===== src/rtl/instr_fetch_unit.sv =====
// Instruction-fetch stage: owns the PC, issues in-order word requests to
// instruction memory, buffers returned words with their PCs in a small skid
// FIFO and presents them to decode as a valid/stall stream. A redirect from
// execute reloads the PC, empties the buffer and drops responses in flight.
//
// Ports:
//   clock, reset          single clock; synchronous active-high reset
//   imem_req/imem_addr    request valid and byte address (current PC)
//   imem_ready            memory accepts when imem_req && imem_ready
//   imem_rvalid/rdata     in-order response stream
//   isBranchTaken/branchPC redirect strobe and target from execute
//   of_stall              decode cannot accept this cycle
//   if_valid/if_inst/if_pc buffered instruction and its PC toward decode
module instr_fetch_unit #(
  parameter logic [31:0] RESET_PC = 32'h0000_0000,
  parameter int unsigned DEPTH    = 2
) (
  input  logic        clock,
  input  logic        reset,
  output logic        imem_req,
  output logic [31:0] imem_addr,
  input  logic        imem_ready,
  input  logic        imem_rvalid,
  input  logic [31:0] imem_rdata,
  input  logic        isBranchTaken,
  input  logic [31:0] branchPC,
  input  logic        of_stall,
  output logic        if_valid,
  output logic [31:0] if_inst,
  output logic [31:0] if_pc
);

  localparam int unsigned PW = (DEPTH > 2) ? 2 : 1;  // FIFO pointer width
  localparam int unsigned CW = PW + 1;               // counts 0..DEPTH
  localparam int unsigned LW = CW + 1;               // headroom for the sum

  logic [31:0]   pc;
  logic [CW-1:0] inflight;
  logic [CW-1:0] drop_cnt;
  logic [CW-1:0] occ;

  logic [31:0]   tag_mem [DEPTH];
  logic [PW-1:0] tag_wr_ptr;
  logic [PW-1:0] tag_rd_ptr;

  logic [31:0]   dpc_mem   [DEPTH];
  logic [31:0]   dinst_mem [DEPTH];
  logic [PW-1:0] wr_ptr;
  logic [PW-1:0] rd_ptr;

  logic          pop_c;
  logic          accept_c;
  logic          resp_c;
  logic          keep_c;
  logic          drop_c;
  logic [LW-1:0] level_c;

  // Handshake decode; a response with nothing outstanding is ignored.
  always_comb begin
    pop_c    = 1'b0;
    level_c  = '0;
    imem_req = 1'b0;
    accept_c = 1'b0;
    resp_c   = 1'b0;
    keep_c   = 1'b0;
    drop_c   = 1'b0;

    pop_c    = if_valid && !of_stall;
    // Slots still committed after this cycle's pop decide whether to ask.
    level_c  = LW'(inflight) + LW'(occ) - LW'(pop_c);
    imem_req = !reset && !isBranchTaken && (level_c < LW'(DEPTH));
    accept_c = imem_req && imem_ready;
    resp_c   = !reset && imem_rvalid && (inflight != '0);
    keep_c   = resp_c && !isBranchTaken && (drop_cnt == '0);
    drop_c   = resp_c && !isBranchTaken && (drop_cnt != '0);
  end

  // Outputs toward memory and decode; forced to reset values while in reset.
  always_comb begin
    imem_addr = RESET_PC;
    if_valid  = 1'b0;
    if_inst   = '0;
    if_pc     = '0;
    if (!reset) begin
      imem_addr = pc;
      if_valid  = (occ != '0);
      if (if_valid) begin
        if_inst = dinst_mem[rd_ptr];
        if_pc   = dpc_mem[rd_ptr];
      end
    end
  end

  // FIFO storage; entries are only meaningful through the pointers.
  always_ff @(posedge clock) begin
    if (accept_c) begin
      tag_mem[tag_wr_ptr] <= pc;
    end
    if (keep_c) begin
      dpc_mem[wr_ptr]   <= tag_mem[tag_rd_ptr];
      dinst_mem[wr_ptr] <= imem_rdata;
    end
  end

  // PC, counters and pointers.
  always_ff @(posedge clock) begin
    if (reset) begin
      pc         <= RESET_PC;
      inflight   <= '0;
      drop_cnt   <= '0;
      occ        <= '0;
      tag_wr_ptr <= '0;
      tag_rd_ptr <= '0;
      wr_ptr     <= '0;
      rd_ptr     <= '0;
    end else begin
      if (accept_c) begin
        tag_wr_ptr <= tag_wr_ptr + PW'(1);
        pc         <= pc + 32'd4;
      end
      if (resp_c) begin
        tag_rd_ptr <= tag_rd_ptr + PW'(1);
      end
      inflight <= inflight + CW'(accept_c) - CW'(resp_c);

      if (isBranchTaken) begin
        // Everything still outstanding after this cycle's response is stale.
        pc       <= branchPC;
        occ      <= '0;
        wr_ptr   <= '0;
        rd_ptr   <= '0;
        drop_cnt <= inflight - CW'(resp_c);
      end else begin
        if (drop_c) begin
          drop_cnt <= drop_cnt - CW'(1);
        end
        if (keep_c) begin
          wr_ptr <= wr_ptr + PW'(1);
        end
        if (pop_c) begin
          rd_ptr <= rd_ptr + PW'(1);
        end
        occ <= occ + CW'(keep_c) - CW'(pop_c);
      end
    end
  end

endmodule

===== config.mk =====
export PLATFORM = asap7
export DESIGN_NAME = instr_fetch_unit
export DESIGN_NICKNAME = d
export VERILOG_FILES = /design/src/rtl/instr_fetch_unit.sv
export SDC_FILE = /design/constraint.sdc
export NUM_CORES = 1
export LEC_CHECK = 0
export ABC_AREA = 1
export BUFFER_PORTS_ARGS = -buffer_cell BUFx2_ASAP7_75t_R
export CORE_MARGIN = 1.5
export CORE_UTILIZATION = 59
export CORNER = BC
export DETAILED_ROUTE_END_ITERATION = 16
export GPL_TIMING_DRIVEN = 0
export PLACE_DENSITY = 0.87
export SLEW_MARGIN = 20
export SYNTH_ARGS = -nofsm -noshare
export SYNTH_HDL_FRONTEND = slang
export SYNTH_SLANG_ARGS = --single-unit

===== constraint.sdc =====
# times in ps, capacitances in fF
create_clock -name clock -period 280 [get_ports clock]
set_clock_uncertainty 5 [all_clocks]
set_input_delay 14 -clock clock [delete_from_list [all_inputs] [get_ports clock]]
set_output_delay 14 -clock clock [all_outputs]
set_load 10 [all_outputs]

==> impl_results.md, run 1 <==
- Number of pins exceeding their max-slew limit in the final report: 0
- Endpoint type of the worst setup path: output port
- M4 demand-to-capacity share in global routing: 0.0325
- Area fraction in and, or, nand and nor cells after synthesis: 0.319
- Floorplan die area: 415 um2
- Fraction of final layout cells sized beyond drive strength 1: 0.351
- Fraction of the mapped netlist area in compound gates: 0.202
- Chip width: 20.4 um
- Post-Syn Area: 178 um2
- Initial core utilization: 0.605
- GR Overflow Total: 0
- Setup-violating endpoint count in the final report: 0
- Ranking of synthesized cells by area: DFFHQNx1 39%, NOR2x1 18%, NAND2x1 11%, AO21x1 9.9%, OAI21x1 5.3%
- Final Total Pwr: 4.06 mW
- Total vias in the final route: 14800
- M3 Use GR: 0.300
- Count of yosys warnings during synthesis: 1
- Static power due to leakage: 144 nW
- Hold WC Path Type: input pin to flip-flop
- Slew at the pin closest to its max-slew limit: 67.7 ps
- Clock tree sinks: 236
- Peak-usage layer in the global routing report: M3
- Reg clk slew, reported paths: 13 ps
- Worst skew pair latency: 74 ps
- Data required time of the worst path: 261 ps
- Post-synthesis sequential element count: 236
- Initial DRC Count: 235
- Top cells by count, synth: 358 x NOR2x1, 236 x DFFHQNx1, 230 x NAND2x1, 202 x AO21x1, 149 x INVx1
- Register-to-Register Path Depth: 14
- Placement row count: 63
- Yosys cell types: 23
- Routed length per placed instance: 2.12 um
- Hpwl dp: 2800 um
- Most common cell in the netlist: NOR2x1
- Fraction of the core area covered by cells at the end of the flow: 0.771
- Share of the cycle needed by the critical path after routing: 0.992
- Pin count of the biggest net entering global routing: 13
- Hold slack: 4.02 ps
- Final Routed Wirelength: 4600 um
- Total area of sequential cells: 68.8 um2
- Critical path class: flip-flop to output port
- Via count normalized by instance count: 6.79
- Total Nets Final: 2104
- DRC violations left: 0
- Library cell used as clock root buffer: BUFx4
- Maximum root-to-sink buffer count: 3
- Last weighted congestion value of the routability-driven placer: 0.564
- Nets in the synthesized netlist: 1568
- Multi-input gate area: 96.7 um2
- First-pass GRT wire length: 7130 um
- Count of H-tree levels built during CTS: 1
- Post-synthesis share of cell area spent on full adders, half adders and majority gates: 0
- Max_cap viols: 0
- Post-Syn Instances: 1498
- Post-Syn Area per Cell: 0.119 um2
- Final hold vios: 0
- Number of diodes: 0
- Normalized max-slew margin: 0.788
- Maximum operating frequency: 3600 MHz
- Post-synth top area cell: DFFHQNx1
- Top FF cell, synth: DFFHQNx1
- Data arrival time of the critical path: 259 ps
- Cell depth of the worst min-delay path: 6
- Area growth syn-to-layout: 27.6%
- Dominant combinational cell family by area after synthesis: simple AND/OR/NAND/NOR gates
- Number of buffers created by CTS: 27
- GRT M2 Usage: 0.273
- Total Routing Usage GR: 0.131
- Number of nets with antenna violations after detailed routing: 0
- Power Density: 17900 nW/um2
- Fraction of post-synthesis cell area in the top cell type by area: 0.386
- Core ar.: 295 um2
- Min Tclk post-route: 278 ps
- XOR/XNOR Fraction of Synth Area: 0.0180
- Peak ir drop on the vdd network: 8.60 mV
- Sequential fraction of the synthesis area: 0.386
- Vias in the first global route: 14300
- Buffers added on ports: 167
- Critical path peak fanout: 5
- RSZ-0062 raised after global routing: true
- Total I/O pin count: 168
- Run status: complete, no violations
- Clock tree from TritonCTS: done
- Fill cell count: 1196
- Worst setup SP type: flip-flop
- Chip height: 20.4 um
- Length of the first detailed-routing pass in iterations: 3
- Share of synthesized registers carrying an async set or reset: 0
## cell families (layout without fill, tap and decap cells)
family	count (synthesis)	count (layout)
flip-flops	236	236
XOR/XNOR	20	20
AND/OR/NAND/NOR	641	641
buffers and inverters	240	791
AO/OA/AOI/OAI	361	361
## flip-flops by register name (all words and copies together), names as in the netlist, named ones only
| register | cells |
|---|---|
| dpc_mem | 64 |
| tag_mem | 64 |
| tag_wr_ptr | 1 |
| pc | 32 |
| drop_cnt | 2 |
| rd_ptr | 1 |
| inflight | 2 |
| tag_rd_ptr | 1 |
| dinst_mem | 64 |
| occ | 2 |
| wr_ptr | 1 |
## what timing repair did
| action | in CTS | in global routing |
|---|---|---|
| resized for setup | 11 | 32 |
| setup buffers | 5 | 7 |
| pin swaps | 6 | 8 |
| cloned | 0 | 0 |
| endpoints found under the hold margin | 111 | 0 |
| endpoints found under the setup margin | 80 | 129 |
| hold buffers | 329 | 0 |
## cell type report
type | instances | share of cell area
plain buffers | 90 | 0.0317
clock buffers | 43 | 0.0298
clock inverters | 1 | 0.000513
inverters | 149 | 0.0287
multi-input cells | 1022 | 0.425
flip-flops and latches | 236 | 0.303
well taps | 126 | 0.0162
repair buffers | 508 | 0.165
## metal layers
layer / up-vias / share of wire / routed length [um]
M7: - / 0.00065 / 3
M6: 2 / 0 / 0
M5: 4 / 0.031 / 141
M4: 150 / 0.11 / 527
M3: 1071 / 0.53 / 2440
M2: 7811 / 0.32 / 1490
M1: 5730 / - / -
## critical path, stage by stage (launching register included)
cell and delay (ps):
DFFHQNx1 37, BUFx3 17, AOI21x1 21, AOI21x1 18
INVx2 12, NAND2x2 10, AOI21x1 10, OAI21x1 18
NOR2x2 17, BUFx6f 20
## power breakdown
part	leakage [nW]	internal [mW]	switching [mW]	total, mW
clock	5.90	0.613	0.463	1.08
sequential	34.4	1.73	0.216	1.94
combinational	104	0.552	0.488	1.04
total	144	2.89	1.17	4.06
## metrics by stage
step / cell area (um2) / TNS (ps) / std cells / setup WS, ps
after floorplan: 178 / 0 / 1498 / 6.90
after global placement: 194 / -204 / 1791 / -8.21
after detailed placement: 194 / -249 / 1791 / -9.69
after CTS: 226 / 0 / 2169 / 1.21
after global routing: 227 / -35.7 / 2175 / -5.18
final: 227 / 0 / 2175 / 2.34
## final timing paths
path | from | to | slack (ps)
worst min-delay path | imem_rdata[8] | dinst_mem[0][8] | 4
worst max-delay path | occ[1] | imem_req | 2
worst max register to register | occ[1] | tag_mem[0][5] | 3
worst min register to register | tag_rd_ptr | flip-flop | 39
## cell usage in the layout (no fill, tap or decap), drive strengths merged
cell type / count
OA21: 13
NOR3: 1
AO32: 1
AO22: 1
OAI21: 81
AND4: 4
AND3: 5
OR4: 5
NAND3: 4
XOR2: 20
NAND2: 232
OA211: 2
AOI21: 61
INV: 150
OR2: 1
BUF: 641
NOR2: 361
DFFHQN: 236
AO21: 202
AND2: 28
Power figures use the tool's default switching activity.
==> run 2, diff against run 1 <==
- GPL_TIMING_DRIVEN: 0 -> 1
- clock period: 280 -> 310 ps (I/O delays scaled with it)
==> run 2 against run 1 <==
Against the previous run: the flow now finishes with violations (setup timing); clock-buffer cell count grew 4; clock power shrank 17%; non-clock buffer count shrank 59; sequential cell count is the same; hold slack lost 0.54 ps; combinational power shrank 11%; final cell count shrank 2.6%; power shrank 12%; routed wire length shrank 10%; worst setup slack lost 5.3 ps; critical endpoint is now pc[8]; largest power group unchanged; highest routed layer is now M5.
==> impl_results.md, run 2 (synthesized netlist as in run 1, its figures left out) <==
- Final standard cell count with taps included and fillers excluded: 2119 (-2.6%)
- Slowest CP cell: DFFHQNx1
- Routed length per placed instance: 1.95 um (-7.6%)
- DRC violations left: 0 (unchanged)
- Cell depth of the worst min-delay path: 6 (unchanged)
- Number of pins exceeding their max-slew limit in the final report: 0 (unchanged)
- Number of cells after detailed placement: 1731 (-3.4%)
- Buffers added on ports: 167 (unchanged)
- Hpwl dp: 2410 um (-14%)
- Count of H-tree levels built during CTS: 1 (unchanged)
- Maximum operating frequency: 3200 MHz
- Pin count of the biggest net entering global routing: 65 (+52)
- Placement row count: 63 (unchanged)
- Last weighted congestion value of the routability-driven placer: 0.546 (-3.2%)
- Total I/O pin count: 168 (unchanged)
- Via count normalized by instance count: 6.61 (-2.7%)
- Normalized max-slew margin: 0.351 (-0.438)
- Critical path peak fanout: 53 (+48)
- Power Density: 16100 nW/um2 (-9.8%)
- Data arrival time of the critical path: 374 ps (+116 ps)
- Length of the first detailed-routing pass in iterations: 4 (+1)
- Critical-path cell list: AOI21x1 > AOI21x1 > INVx1 > NAND2x1 > AOI21x1 > OAI21x1 > NOR3x1 > BUFx6f > AOI21x1 > BUFx2 > AOI21x1 > BUFx2
- Commonest cells after routing, fill and taps aside: 521 x BUFx2, 357 x NOR2x1, 234 x DFFHQNx1
- Chip height: 20.4 um (unchanged)
- Slowest Stage Delay on Critical Path: 51 ps (+14 ps)
- Vias in the first global route: 13600 (-4.8%)
- Core ar.: 295 um2 (unchanged)
- Hold WC Path Type: input pin to flip-flop
- Worst skew pair latency: 73 ps (about the same)
- Floorplan die area: 415 um2 (unchanged)
- Initial core utilization: 0.605 (unchanged)
- Share of the cycle needed by the critical path after routing: 1.01
- Critical path class: flip-flop to flip-flop
- Clock tree from TritonCTS: done
- Wire length the detailed router placed on M2: 1430 um (-3.8%)
- RSZ-0062 raised after global routing: false
- Total Routing Usage GR: 0.119 (-0.0127)
- Final hold vios: 0 (unchanged)
- Endpoint type of the worst setup path: flip-flop
- Total vias in the final route: 14000 (-5.2%)
- Most numerous cell on the critical path: AOI21x1
- Maximum root-to-sink buffer count: 3 (unchanged)
- Routed length on M3: 2110 um (-13%)
- Total Nets Final: 2045 (-2.8%)
- Peak ir drop on the vdd network: 6.83 mV (-21%)
- Worst setup slack after placement: 12.7 ps (+22.4 ps)
- Static power due to leakage: 139 nW (-3.8%)
- Number of buffers created by CTS: 27 (unchanged)
- Setup-violating endpoint count in the final report: 4 (+4)
- Register-to-Register Path Depth: 12 (-2)
- Total stage count of the critical path: 12 (+3)
- Library cell used as clock root buffer: BUFx4
- Max_cap viols: 0 (unchanged)
- Min Tclk post-route: 313 ps
- GR Overflow Total: 0 (unchanged)
- Violated checks: setup timing
- Number of diodes: 0 (unchanged)
- Run status: complete, but fails checks
- Regs by FF count: dinst_mem (64), dpc_mem (64), tag_mem (64)
- Fraction of final layout cells sized beyond drive strength 1: 0.331 (-0.0202)
- Reg clk slew, reported paths: 12 ps (about the same)
- Area growth syn-to-layout: 24.6%
- Number of nets with antenna violations after detailed routing: 0 (unchanged)
- Commonest non-fill, non-tap cell in the layout: BUFx2
- Final WS setup: -2.92 ps (-5.26 ps)
- Crit path buf inv count: 4 (+1)
- Final Routed Wirelength: 4140 um (-10%)
- M4 WL: 444 um (-16%)
- Data required time of the worst path: 372 ps (+111 ps)
- Fill cell count: 1249 (+4.4%)
- Slew at the pin closest to its max-slew limit: 208 ps (+140 ps)
- Clock tree sinks: 236 (unchanged)
- Initial DRC Count: 289 (+23%)
- First-pass GRT wire length: 6590 um (-7.6%)
- Worst setup SP type: flip-flop
- Delay-heaviest family, CP: compound AO/OA/AOI/OAI gates
- Chip width: 20.4 um (unchanged)
## run 2: timing repair
item / 4_1_cts / 5_1_grt
setup buffers: 0 / 0
gates resized for setup: 0 / 4
hold buffers: 339 / 2
endpoints found under the hold margin: 125 / 2
setup endpoints to repair: 0 / 38
## run 2: where the power goes
part,leakage [nW],internal (mW),total (mW),switching [mW]
sequential,34.4,1.56,1.76,0.197
clock,5.20,0.493,0.897,0.404
combinational,99.0,0.497,0.922,0.424
## run 2: area by class of cell
| type | instances | area, um2 | area share |
|---|---|---|---|
| Multi-Input combinational cell | 1022 | 96.3 | 0.434 |
| Clock buffer | 47 | 6.39 | 0.0288 |
| Timing Repair Buffer | 539 | 40.4 | 0.182 |
| Tap cell | 126 | 3.67 | 0.0165 |
| Inverter | 149 | 6.53 | 0.0294 |
| Sequential cell | 236 | 68.8 | 0.310 |
## run 2: routing by layer
| metal | track usage | vias up | share of wire |
|---|---|---|---|
| M1 | - | 5618 | - |
| M2 | 0.261 | 7405 | 0.35 |
| M3 | 0.258 | 835 | 0.51 |
| M4 | 0.0278 | 144 | 0.11 |
| M5 | 0.0268 | 0 | 0.037 |
| M6 | 0 | 0 | 0 |
| M7 | 0 | - | 0 |
## run 2: worst min-delay path, stage by stage
cell and delay [ps]:
BUFx2 11, BUFx2 12, BUFx2 12, BUFx2 12, BUFx2 13, AO21x1 15
## run 2: final timing paths
check / start / to / slack (ps)
max reg2reg: occ[0] / pc[8] / -3
min: imem_rdata[11] / dinst_mem[1][11] / 3
max: occ[0] / pc[8] / -3
min reg2reg: tag_mem[1][22] / tag_mem[1][22] / 41
## run 2: through the flow
step                      setup TNS (ps)  power (mW)   util  hold slack (ps)  area (um2)
after floorplan                        0        2.47      -             13.7         178
after global placement                 0        2.55  0.647             27.1         191
after detailed placement               0        2.56  0.647             27.3         191
after CTS                              0        3.55  0.753         0.000722         222
after global routing                   0        3.66  0.753            0.917         222
final                              -9.28        3.58  0.753             3.48         222
==> run 3, diff against run 2 <==
- clock period: 310 -> 305 ps (I/O delays scaled with it)
==> run 3 against run 2 <==
Against the previous run: the flow now finishes without violations; combinational power rose by 3.0%; core utilization grew 0.38 points; worst setup slack gained 11 ps; sequential share of layout area is 0.15 points lower; first-iteration DRC count shrank 2.8%; final cell count increased by 0.38%; largest power group unchanged; sequential power barely moved; sequential cell count stayed put; power rose by 1.3%; clock-buffer cell count decreased by 4.
==> impl_results.md, run 3 (synthesized netlist as in run 1, its figures left out) <==
- Run status: complete, no violations
- Number of buffers created by CTS: 27 (unchanged)
- Number of diodes: 0 (unchanged)
- Last weighted congestion value of the routability-driven placer: 0.545 (-0.24%)
- Share of the cycle needed by the critical path after routing: 0.974 (-0.0356)
- Worst setup SP type: flip-flop
- Cell depth of the worst min-delay path: 7 (+1)
- Final Routed Wirelength: 4320 um (+4.2%)
- Slowest Stage Delay on Critical Path: 47 ps (-4 ps)
- Endpoint type of the worst setup path: flip-flop
- M4 WL: 429 um (-3.4%)
- Total Nets Final: 2056 (+0.54%)
- Static power due to leakage: 140 nW (+0.99%)
- Setup TNS after final layout: 0 ps (+9.28 ps)
- Commonest non-fill, non-tap cell in the layout: BUFx2
- Regs by FF count: dinst_mem (64), dpc_mem (64), tag_mem (64)
- Min Tclk post-route: 297 ps (-15.9 ps)
- Reg power frac: 0.493 (about the same)
- Fraction of final layout cells sized beyond drive strength 1: 0.335 (+0.00367)
- Normalized max-slew margin: 0.287 (-0.0634)
- First-pass GRT wire length: 6740 um (+2.3%)
- Data arrival time of the critical path: 354 ps (-20 ps)
- Number of pins exceeding their max-slew limit in the final report: 0 (unchanged)
- Initial DRC Count: 281 (-2.8%)
- Total Routing Usage GR: 0.123 (+0.00419)
- Slew at the pin closest to its max-slew limit: 228 ps (+20.3 ps)
- Cell-internal power: 2.57 mW (+0.80%)
- Combinational cell fraction of total power: 0.262 (+0.004)
- Worst hold path startpoint: branchPC[14]
- Worst setup slack for register-to-register paths: 8 ps (+11 ps)
- Clock tree sinks: 236 (unchanged)
- Total vias in the final route: 14200 (+1.5%)
- Vias in the first global route: 13600 (-0.037%)
- Number of nets with antenna violations after detailed routing: 0 (unchanged)
- Via count normalized by instance count: 6.68 (+1.1%)
- Switching part of the total power: 0.290 (+0.00388)
- Library cell used as clock root buffer: BUFx4
- Core ar.: 295 um2 (unchanged)
- Relative contribution of the clock network to total power: 0.245 (-0.006)
- Setup-violating endpoint count in the final report: 0 (-4)
- Data required time of the worst path: 362 ps (-10 ps)
- Most numerous cell on the critical path: AOI21x1
- GR Overflow Total: 0 (unchanged)
- Maximum operating frequency: 3370 MHz (+5.4%)
- Worst flop-to-flop path endpoint: pc[3]
- Floorplan die area: 415 um2 (unchanged)
- Area growth syn-to-layout: 25.2%
- Final hold vios: 0 (unchanged)
- Routed length per placed instance: 2.03 um (+3.8%)
- Net switching power figure: 1.05 mW (+2.7%)
- Critical path peak fanout: 17 (-68%)
- Fill cell count: 1239 (-0.80%)
- Multi-input gate area: 96.4 um2 (+0.14%)
- Buffers added on ports: 167 (unchanged)
- Routed length on M3: 2270 um (+7.4%)
- Commonest cells after routing, fill and taps aside: 526 x BUFx2, 357 x NOR2x1, 233 x DFFHQNx1
- Placement row count: 63 (unchanged)
- Critical path class: flip-flop to flip-flop
- Number of cells after detailed placement: 1732 (+0.058%)
- Max_cap viols: 0 (unchanged)
- Count of H-tree levels built during CTS: 1 (unchanged)
- Power Density: 16200 nW/um2 (+0.84%)
- Chip width: 20.4 um (unchanged)
- Chip height: 20.4 um (unchanged)
- Reg clk slew, reported paths: 12 ps (about the same)
- Register-to-Register Path Depth: 12 (unchanged)
- Peak ir drop on the vdd network: 7.37 mV (+7.9%)
- Initial core utilization: 0.605 (unchanged)
- Destination of the worst hold path: pc[14]
- Wire length the detailed router placed on M2: 1480 um (+3.3%)
- Launch instance of the worst register-to-register path: occ[0]
- Final standard cell count with taps included and fillers excluded: 2127 (+0.38%)
- Hpwl dp: 2420 um (+0.39%)
- Maximum root-to-sink buffer count: 3 (unchanged)
- Slowest CP cell: DFFHQNx2
- RSZ-0062 raised after global routing: false
- Clock tree from TritonCTS: done
- Total I/O pin count: 168 (unchanged)
- Pin count of the biggest net entering global routing: 65 (unchanged)
- Length of the first detailed-routing pass in iterations: 4 (unchanged)
- DRC violations left: 0 (unchanged)
- Critical-path cell list: AOI21x1 > AOI21x1 > INVx1 > NAND2x1 > AOI21x1 > OAI21x1 > NOR2x2 > AOI21x1 > BUFx6f > NAND2x1 > AOI21x1 > BUFx2
- Worst skew pair latency: 73 ps (about the same)
- Total area of sequential cells: 68.9 um2 (about the same)
- Hold WC Path Type: input pin to flip-flop
run 3: cell types whose count changed in the layout (fill, tap and decap cells not counted):
cell and delta:
BUFx3 -2, BUFx5 +1, BUFx2 +5, BUFx8 +1
INVx6 +1, DFFHQNx1 -1, DFFHQNx2 +1, BUFx4f -3
BUFx6f +5, NAND3x2 +1, NAND3x1 -1
run 3: how the worst max path moves through the flow:
| stage | endpoint | startpoint |
|---|---|---|
| global route | pc[3] | occ[0] |
| CTS | if_pc[21] | occ[0] |
| floorplan | tag_mem[0][11] | occ[1] |
| detailed placement | tag_mem[1][14] | occ[0] |
| finish | pc[3] | occ[0] |
| global placement | tag_mem[1][28] | occ[0] |
run 3: stage by stage:
| step | setup WS (ps) | total power [mW] | util | area, um2 | hold slack, ps |
|---|---|---|---|---|---|
| detailed placement | 21.1 | 2.61 | 0.649 | 191 | 26.6 |
| global placement | 29.3 | 2.59 | 0.649 | 191 | 26.2 |
| finish | 7.99 | 3.62 | 0.757 | 223 | 5.46 |
| global route | 0.634 | 3.71 | 0.757 | 223 | 2.97 |
| floorplan | 31.9 | 2.51 | - | 178 | 13.4 |
| CTS | 2.88 | 3.59 | 0.756 | 223 | 0.103 |
run 3: layout make-up:
type | count | share of cell area
Clock buffer | 43 | 0.0267
Clock inverter | 1 | 0.000523
Inverter | 149 | 0.0293
Multi-Input combinational cell | 1022 | 0.432
Sequential cell | 236 | 0.308
Tap cell | 126 | 0.0165
Timing Repair Buffer | 550 | 0.187
run 3: routing by layer:
metal | up-vias | GRT usage | share of wire
M1 | 5636 | - | -
M7 | - | 0 | 0
M4 | 154 | 0.0251 | 0.099
M6 | 0 | 0 | 0
M2 | 7528 | 0.264 | 0.34
M3 | 894 | 0.276 | 0.53
M5 | 0 | 0.0252 | 0.032
run 3: critical path, delay by kind of cell (launching register included):
family	cells	cell delay, ps
flip-flops	1	47
AND/OR/NAND/NOR	3	48
AO/OA/AOI/OAI	6	114
buffers and inverters	3	64
run 3: repair_timing:
item / in CTS / in global routing
hold buffers: 348 / 0
resized for setup: 1 / 6
endpoints found under the setup margin: 15 / 58
cloned: 0 / 0
setup buffers: 0 / 3
endpoints found under the hold margin: 127 / 0
pin swaps: 0 / 6
run 3: power by group through the flow:
stage / Combinational (mW) / Clock [mW] / Sequential [mW]
2_1_floorplan: 0.712 / 0 / 1.80
3_3_place_gp: 0.777 / 0 / 1.81
3_5_place_dp: 0.787 / 0 / 1.82
4_1_cts: 0.924 / 0.887 / 1.78
5_1_grt: 0.987 / 0.923 / 1.80
6_report: 0.950 / 0.887 / 1.79
